[src/rtl/taylor_trig_horner.sv]
`default_nettype none
// ============================================================================
// Module      : taylor_trig_horner
// Description : Fixed-point Taylor-series cos/sin evaluator using a Horner
//               scheme over TERMS terms with a single shared multiplier.
//               start/busy/done handshake; result saturated to [-ONE, +ONE].
// Revision    : 1.0 - initial release
// ============================================================================
module taylor_trig_horner #(
    parameter int W     = 24,
    parameter int FRAC  = 10,
    parameter int TERMS = 4
) (
    input  logic                clock,
    input  logic                reset,
    input  logic                start,
    input  logic                mode,
    input  logic signed [W-1:0] angle,
    output logic                busy,
    output logic                done,
    output logic signed [W-1:0] result
);

    localparam int                    C_KW         = (TERMS > 2) ? $clog2(TERMS) : 1;
    localparam longint                C_ONE_L      = longint'(1) <<< FRAC;
    localparam logic signed [W-1:0]   C_ONE        = C_ONE_L[W-1:0];
    localparam logic signed [W-1:0]   C_NEG_ONE    = -C_ONE;
    localparam logic signed [2*W-1:0] C_ONE_2W     = {{W{1'b0}}, C_ONE};
    localparam logic signed [2*W-1:0] C_NEG_ONE_2W = -C_ONE_2W;

    // Reject unsupported term counts at elaboration time.
    if (TERMS < 2 || TERMS > 8) begin : g_bad_terms
        $error("taylor_trig_horner: TERMS must lie in 2..8");
    end

    // Rounded reciprocal of the Horner denominator for term k.
    function automatic logic signed [W-1:0] coef(input bit is_sin, input int k);
        longint d;
        longint v;
        d = is_sin ? longint'((2 * k) * (2 * k + 1)) : longint'((2 * k - 1) * (2 * k));
        v = (C_ONE_L + d / 2) / d;
        return v[W-1:0];
    endfunction

    typedef enum logic [2:0] {
        S_IDLE   = 3'd0,
        S_SQUARE = 3'd1,
        S_ITER_A = 3'd2,
        S_ITER_B = 3'd3,
        S_FINAL  = 3'd4
    } state_t;

    state_t                r_state;
    state_t                w_next;
    logic signed [W-1:0]   r_x;
    logic                  r_m;
    logic signed [W-1:0]   r_x2;
    logic signed [W-1:0]   r_acc;
    logic signed [W-1:0]   r_t;
    logic [C_KW-1:0]       r_k;
    logic                  r_busy;
    logic                  r_done;
    logic signed [W-1:0]   r_result;

    logic signed [W-1:0]   w_cos_c [1:TERMS-1];
    logic signed [W-1:0]   w_sin_c [1:TERMS-1];
    logic signed [W-1:0]   w_coef;
    logic signed [W-1:0]   w_op_a;
    logic signed [W-1:0]   w_op_b;
    logic signed [2*W-1:0] w_prod;
    logic signed [2*W-1:0] w_shift;
    logic signed [W-1:0]   w_shift_w;
    logic signed [2*W-1:0] w_sat_src;
    logic signed [W-1:0]   w_sat;

    // Coefficient tables, one entry per Horner step, fixed at elaboration.
    for (genvar gk = 1; gk < TERMS; gk++) begin : g_coef
        assign w_cos_c[gk] = coef(1'b0, gk);
        assign w_sin_c[gk] = coef(1'b1, gk);
    end

    assign w_coef = r_m ? w_sin_c[r_k] : w_cos_c[r_k];

    // Route the shared multiplier operands according to the current step.
    always_comb begin
        w_op_a = r_x;
        w_op_b = r_x;
        case (r_state)
            S_ITER_A: begin w_op_a = r_x2; w_op_b = r_acc;  end
            S_ITER_B: begin w_op_a = r_t;  w_op_b = w_coef; end
            S_FINAL:  begin w_op_a = r_x;  w_op_b = r_acc;  end
            default:  ;
        endcase
    end

    assign w_prod    = {{W{w_op_a[W-1]}}, w_op_a} * {{W{w_op_b[W-1]}}, w_op_b};
    assign w_shift   = w_prod >>> FRAC;
    assign w_shift_w = w_shift[W-1:0];

    // Clamp the final value; sine uses the full-width product so overflow saturates.
    always_comb begin
        w_sat_src = r_m ? w_shift : {{W{r_acc[W-1]}}, r_acc};
        if (w_sat_src > C_ONE_2W)
            w_sat = C_ONE;
        else if (w_sat_src < C_NEG_ONE_2W)
            w_sat = C_NEG_ONE;
        else
            w_sat = w_sat_src[W-1:0];
    end

    // State register.
    always_ff @(posedge clock) begin
        if (reset) r_state <= S_IDLE;
        else       r_state <= w_next;
    end

    // Next-state sequencing: square, then TERMS-1 alternating A/B steps, then final.
    always_comb begin
        w_next = r_state;
        case (r_state)
            S_IDLE:   if (start) w_next = S_SQUARE;
            S_SQUARE: w_next = S_ITER_A;
            S_ITER_A: w_next = S_ITER_B;
            S_ITER_B: w_next = (r_k == C_KW'(1)) ? S_FINAL : S_ITER_A;
            S_FINAL:  w_next = S_IDLE;
            default:  w_next = S_IDLE;
        endcase
    end

    // Datapath registers and handshake outputs.
    always_ff @(posedge clock) begin
        if (reset) begin
            r_x      <= '0;
            r_m      <= 1'b0;
            r_x2     <= '0;
            r_acc    <= '0;
            r_t      <= '0;
            r_k      <= '0;
            r_busy   <= 1'b0;
            r_done   <= 1'b0;
            r_result <= '0;
        end else begin
            r_done <= 1'b0;
            case (r_state)
                S_IDLE: begin
                    if (start) begin
                        r_x    <= angle;
                        r_m    <= mode;
                        r_busy <= 1'b1;
                    end
                end
                S_SQUARE: begin
                    r_x2  <= w_shift_w;
                    r_acc <= C_ONE;
                    r_k   <= C_KW'(TERMS - 1);
                end
                S_ITER_A: r_t <= w_shift_w;
                S_ITER_B: begin
                    r_acc <= C_ONE - w_shift_w;
                    if (r_k != C_KW'(1)) r_k <= r_k - C_KW'(1);
                end
                S_FINAL: begin
                    r_result <= w_sat;
                    r_done   <= 1'b1;
                    r_busy   <= 1'b0;
                end
                default: ;
            endcase
        end
    end

    assign busy   = r_busy;
    assign done   = r_done;
    assign result = r_result;

endmodule
`default_nettype wire
[config.mk]
export PLATFORM = asap7
export DESIGN_NAME = taylor_trig_horner
export DESIGN_NICKNAME = d
export VERILOG_FILES = /design/src/rtl/taylor_trig_horner.sv
export SDC_FILE = /design/constraint.sdc
export NUM_CORES = 2
export LEC_CHECK = 0
export BUFFER_PORTS_ARGS = -buffer_cell BUFx2_ASAP7_75t_R
export CORE_AREA = 1 1 43.9 35.5
export CORNER = BC
export DETAILED_ROUTE_END_ITERATION = 12
export DIE_AREA = 0 0 44.9 36.5
export PLACE_DENSITY_LB_ADDON = 0.3
export SYNTH_ARGS = -nofsm -noshare
export SYNTH_HDL_FRONTEND = slang
export SYNTH_SLANG_ARGS = --single-unit
[constraint.sdc]
# times in ps, capacitances in fF
create_clock -name clock -period 1325 [get_ports clock]
set_input_delay 198.75 -clock clock [delete_from_list [all_inputs] [get_ports clock]]
set_output_delay 198.75 -clock clock [all_outputs]
set_load 2 [all_outputs]
# ---- Word-level counts from Yosys, hierarchy flattened
# Cells that the tools add are included.
dict set report op_classes {
  n_addsub 2
  multipliers 1
  magnitude_cmp 3
  n_eq_ne 8
  n_mux 21
  bitwise 1
  n_reduce_logical 7
}
# operator n
set ops {}
lappend ops {{two-way mux 24 bit} 7}
lappend ops {{one-hot mux 24 bit (2 select lines)} 3}
lappend ops {{binary-select mux 24 bit (select 2 bit)} 2}
lappend ops {{greater-than comparator 48 x 12 -> 1 bit, second input constant} 1}
lappend ops {{< comparator 48 x 11 -> 1 bit, second input constant} 1}
lappend ops {{multiplier 24 x 24 -> 48 bit} 1}
lappend ops {{two-way mux 48 bit} 1}
lappend ops {{subtractor 12 x 24 -> 24 bit, first input constant} 1}
lappend ops {{one-hot mux 3 bit (4 select lines)} 1}
lappend ops {{equality test 3 x 2 -> 1 bit, second input constant} 2}
lappend ops {{two-way mux 3 bit} 2}
lappend ops {{AND reduction 2 bit} 3}
lappend ops {{!= test 2 bit, second input constant} 2}
lappend ops {{one-hot mux 2 bit (2 select lines)} 1}
lappend ops {{nonzero test 2 bit} 2}
lappend ops {{equality test 3 x 1 -> 1 bit, second input constant} 1}
lappend ops {{equality test 3 bit, second input constant} 1}
lappend ops {{greater-or-equal comparator 3 bit, second input constant} 1}
lappend ops {{logical NOT 3 bit} 1}
lappend ops {{NOT 2 -> 3 bit} 1}
lappend ops {{equality test 2 x 1 -> 1 bit, second input constant} 1}
lappend ops {{two-way mux 1 bit} 2}
lappend ops {{two-way mux 2 bit} 1}
lappend ops {{!= test 2 x 1 -> 1 bit, second input constant} 1}
lappend ops {{3 further kinds} 3}
dict set report totals {
  register_bits 128
  out_inout_bits 26
  wordCells 53
}

# ---- Logic depth before layout (Yosys ltp)
dict set report logic_depth {
  ltp_word 11
  depth_mapped 42
}

# ---- Worst setup path before layout
# No wires, ideal clock.
dict set report synth_timing {
  kind {register to register}
  startpoint {register r_state[1]}
  endpoint {register r_result[5], in the netlist result[5]}
  t_arrival_ps 1034.4
  required_time_ps 1310.0
  path_slack_ps 275.6
  path_stages_with_launch 41
  path_buffers 8
  synth_period_minus_slack_ps 1049.4
  path_cell_list {DFFHQNx1 -> INVx2 -> BUFx3 -> NAND2x2 -> BUFx2 -> NAND2x1 -> BUFx2 -> OA21x2 -> OAI21x1 -> BUFx2 -> AND2x2 -> FAx1 -> INVx1 -> FAx1 -> BUFx2 -> INVx1 -> BUFx6f -> XNOR2x2 -> (+5 left out) -> FAx1 -> INVx1 -> AND2x2 -> OA211x2 -> OR4x1 -> MAJx2 -> OR2x2 -> OA211x2 -> BUFx6f -> OA31x2 -> XNOR2x2 -> OA21x2 -> OA211x2 -> AND5x1 -> AND5x1 -> AO32x1 -> BUFx3 -> AO21x2}
}
dict set report synth_between {
  elab_chain_len 8
}
# element line_no
set synth_rtl {}
lappend synth_rtl {{start, declared} 53} ;# state_t r_state;
lappend synth_rtl {{start signal, assigned} 114} ;# else r_state <= w_next;
lappend synth_rtl {{equality test 3 bit / equality test 3 x 2 -> 1 bit (equally long branches)} {88, 144}}
lappend synth_rtl {{OR reduction 2 bit (no source line)} -}
lappend synth_rtl {{one-hot mux 24 bit (2 select lines)} 88} ;# case (r_state)
lappend synth_rtl {{multiplier 24 x 24 -> 48 bit} 96} ;# assign w_prod = {{W{w_op_a[W-1]}}, w_op_a} * {{W{w_op_b[W-1]}}, w_op_b};
lappend synth_rtl {{two-way mux 48 bit} 102} ;# w_sat_src = r_m ? w_shift : {{W{r_acc[W-1]}}, r_acc};
lappend synth_rtl {{< comparator 48 x 11 -> 1 bit} 105} ;# else if (w_sat_src < C_NEG_ONE_2W)
lappend synth_rtl {{two-way mux 24 bit} 105}
lappend synth_rtl {{two-way mux 24 bit} 103} ;# if (w_sat_src > C_ONE_2W)
lappend synth_rtl {{end signal, assigned} 163} ;# r_result <= w_sat;
lappend synth_rtl {{end, declared} 63} ;# logic signed [W-1:0] r_result;
# Parallel ways exist; a longest one is shown, timed or not.
# A chain may end at the register's enable or synchronous reset.

# ---- Final worst setup path
dict set report layout_timing {
  startpoint {register r_state[0]}
  endpoint {register r_result[8], in the netlist result[8]}
}
# The elaborated chain is that of the path after synthesis.

==> metrics.csv <==
stage;metric;value;unit
placed_design;gp_congestion;0.603;
timing;grt_setup_unrepaired;false;
yosys;syn_nets;4589;
worst_setup_path;r2r_start;r_state[0];
cells_and_area;fillers;7024;
yosys;ys_types;54;
clock_network;cts_sinks;128;
grt;grt-ovfl-total;0;
timing;fin_crit;1148;ps
route;via_per_inst;7.44;
clock_network;cts.clk_slew.worst_paths;11;ps
worst_setup_path;reg2reg_slack;177;ps
floorplan;start_util;29.8;%
timing;final_max_slew_viol_count;0;
clock_network;clockRootBuffer;BUFx16f;
grt;grt_pass1_vias;29200;
worst_setup_path;cp.required;1365;ps
timing;fmax;871;MHz
yosys;synthArstFlopShare;0;%
route;routedLengthm2;4930;um
hold_path;worstHoldStart;result[20];
route;dr.pass1.iters;4;
clock_network;tritoncts;done;
worst_setup_path;arrival;1188;ps
cells_and_area;areaGrowthSynthToFinish;3.18;%
worst_setup_path;slowest_stage;FAx1;
route;routed_wirelength;11600;um
route;drc_errors;0;
cells_and_area;regArea;37.3;um^2
yosys;synth_cells;4012;
placed_design;dp_hpwl;9530;um
worst_setup_path;end_kind;flop;
yosys;yosys.area.top_type;FAx1;
floorplan;dieArea;1640;um^2
route;vias;31800;
floorplan;fp.dieW;44.9;um
timing;setup_tns;0;ps
clock_network;hold_buffers;0;
worst_setup_path;crit_type;flop to flop;
worst_setup_path;reg2reg_depth;30;
clock_network;h-tree-depth;4;
route;top_layer;M5;
clock_network;cts_setup_buffers;0;
grt;grt.total_usage;8.57;%
timing;period_share;86.6;%
placed_design;place_ws;189;ps
cells_and_area;layout-drive-gt1-share;33.2;%
timing;slew_headroom;21.2;%
worst_setup_path;r2r-end;result[8];
worst_setup_path;cpPeakStageDelay;70;ps
yosys;synth_top_area_share;25.6;%
route;ant_nets;0;
route;avgRoutedWirePerCell;2.72;um
job;max_cap_violations;0;
yosys;avgSynthCellArea;0.109;um^2
route;m4_length;1130;um
timing;setup_violations;0;
run_status;outcome;finished, final reports clean;
grt;grt_start_max_net_pins;86;
yosys;netlist_top_cells_count;INVx1 (1021), FAx1 (549), AND2x2 (506);
clock_network;cts_max_path_buffers;2;
placed_design;io_buffer_count;53;
cells_and_area;layout.nets;4522;
yosys;ys.warnings.count;1;
clock_network;cts_resized;0;
clock_network;clkLatencyLatePin;55;ps
hold_path;min_to;result[20];
yosys;seq_area_frac_synth;8.53;%
cells_and_area;multiInputGateArea;340;um^2
clock_network;cts_made_buffers;17;
floorplan;rows;127;
floorplan;fp.dieH;36.5;um
yosys;yosys_register_bits;128;
hold_path;holdCritPathClass;flop to flop;
route;drt_iter0_markers;748;
worst_setup_path;worstSetupStartpointType;flop;
hold_path;hold_depth;1;
floorplan;core_area;1470;um^2
yosys;synthFlopType;DFFHQNx1;
worst_setup_path;cp_max_fo;37;
timing;tightest_slew;252;ps
pwr;total_leakage_power;346;nW
grt;grt_pass1_wl;17500;um
timing;hold_violations;0;
yosys;synth_most_common_cell;INVx1;
yosys;synth_area;438;um^2
yosys;synth_area_leaders;FAx1 (26%), INVx1 (10%), AND2x2 (10%);
pwr;p_per_area;6420;nW/um^2
pwr;vdd_drop_max;3700;uV
timing;finalClockSkew;8.71;ps
floorplan;io_pins;54;
timing;finalWorstSetupSlack;177;ps
cells_and_area;insertedDiodeCount;0;
route;wl_m3;5420;um
## final cells by class
type	count	area share (%)
clock inverter	9	0.294
sequential	128	8.27
clock buffer	23	2.07
inverter	1024	9.93
tap	318	2.05
timing repair buffer	113	2.07
multi-input combinational	2661	75.3
## per-layer routing
layer  global-route usage (%)  up-vias
M7                          0        -
M6                          0        0
M5                      0.946        0
M4                       1.74      104
M3                       16.2     1898
M2                       22.9    19000
M1                          -    10900
## cells by family after synthesis
kind of cell	after synthesis	synth area share, %
adder cells (fa/ha/maj)	621	27.8
XOR/XNOR	267	9.79
buffers and inverters	1223	13.8
AND/OR/NAND/NOR	1275	26.4
flip-flops	128	8.53
AO/OA/AOI/OAI	498	13.8
## worst max path at each step
stage / startpoint / endpoint / slack [ps]
global route: r_state[0] / result[4] / 141
floorplan: r_state[1] / result[5] / 276
finish: r_state[0] / result[8] / 177
global placement: r_state[1] / result[3] / 16
CTS: r_state[0] / result[7] / 187
detailed placement: r_state[0] / result[4] / 189
## sequential cells by signal, summed over array words and instances (netlist names)
name	flops
busy	1
done	1
r_acc	24
r_k	2
r_m	1
r_state	3
r_t	24
r_x	24
r_x2	24
result	24
## worst max-delay path, delay by kind of cell (launching register included)
kind	cells	cell delay, ps
AO/OA/AOI/OAI	11	327
XOR/XNOR	3	105
adder cells (fa/ha/maj)	4	199
buffers and inverters	3	128
flip-flops	1	63
AND/OR/NAND/NOR	9	286
## report_power, final
group          switching [W]  internal (W)  total, W
Combinational        0.00141       0.00100   0.00241
Sequential         0.0000146      0.000173  0.000187
Clock              0.0000822      0.000219  0.000301
## metrics by stage
stage | power, W | instance area [um^2] | std cells | hold WS [ps] | utilization [%]
after floorplan | 0.00233 | 438 | 4012 | 34.1 | -
after global placement | 0.00259 | 441 | 4241 | 34.9 | 30.0
after detailed placement | 0.00259 | 441 | 4244 | 35.2 | 30.0
after CTS | 0.00290 | 452 | 4276 | 35.5 | 30.8
after global routing | 0.00301 | 452 | 4276 | 36.4 | 30.8
final | 0.00290 | 452 | 4276 | 35.4 | 30.8
## placed cells by master (no fill, tap or decap), types with 28 or more instances in the layout
master	instances
AND2x2	506
AO21x1	92
NOR2x1	124
INVx1	1020
OA21x2	72
AND4x1	32
MAJx2	72
BUFx3	56
OAI21x1	48
DFFHQNx1	127
XOR2x2	117
AND3x1	73
OA211x2	127
OR4x1	29
BUFx2	53
OR3x1	68
FAx1	549
OR2x2	51
XNOR2x2	147
NAND2x1	329
OAI22x1	28
(Power assumes the default switching activity.)
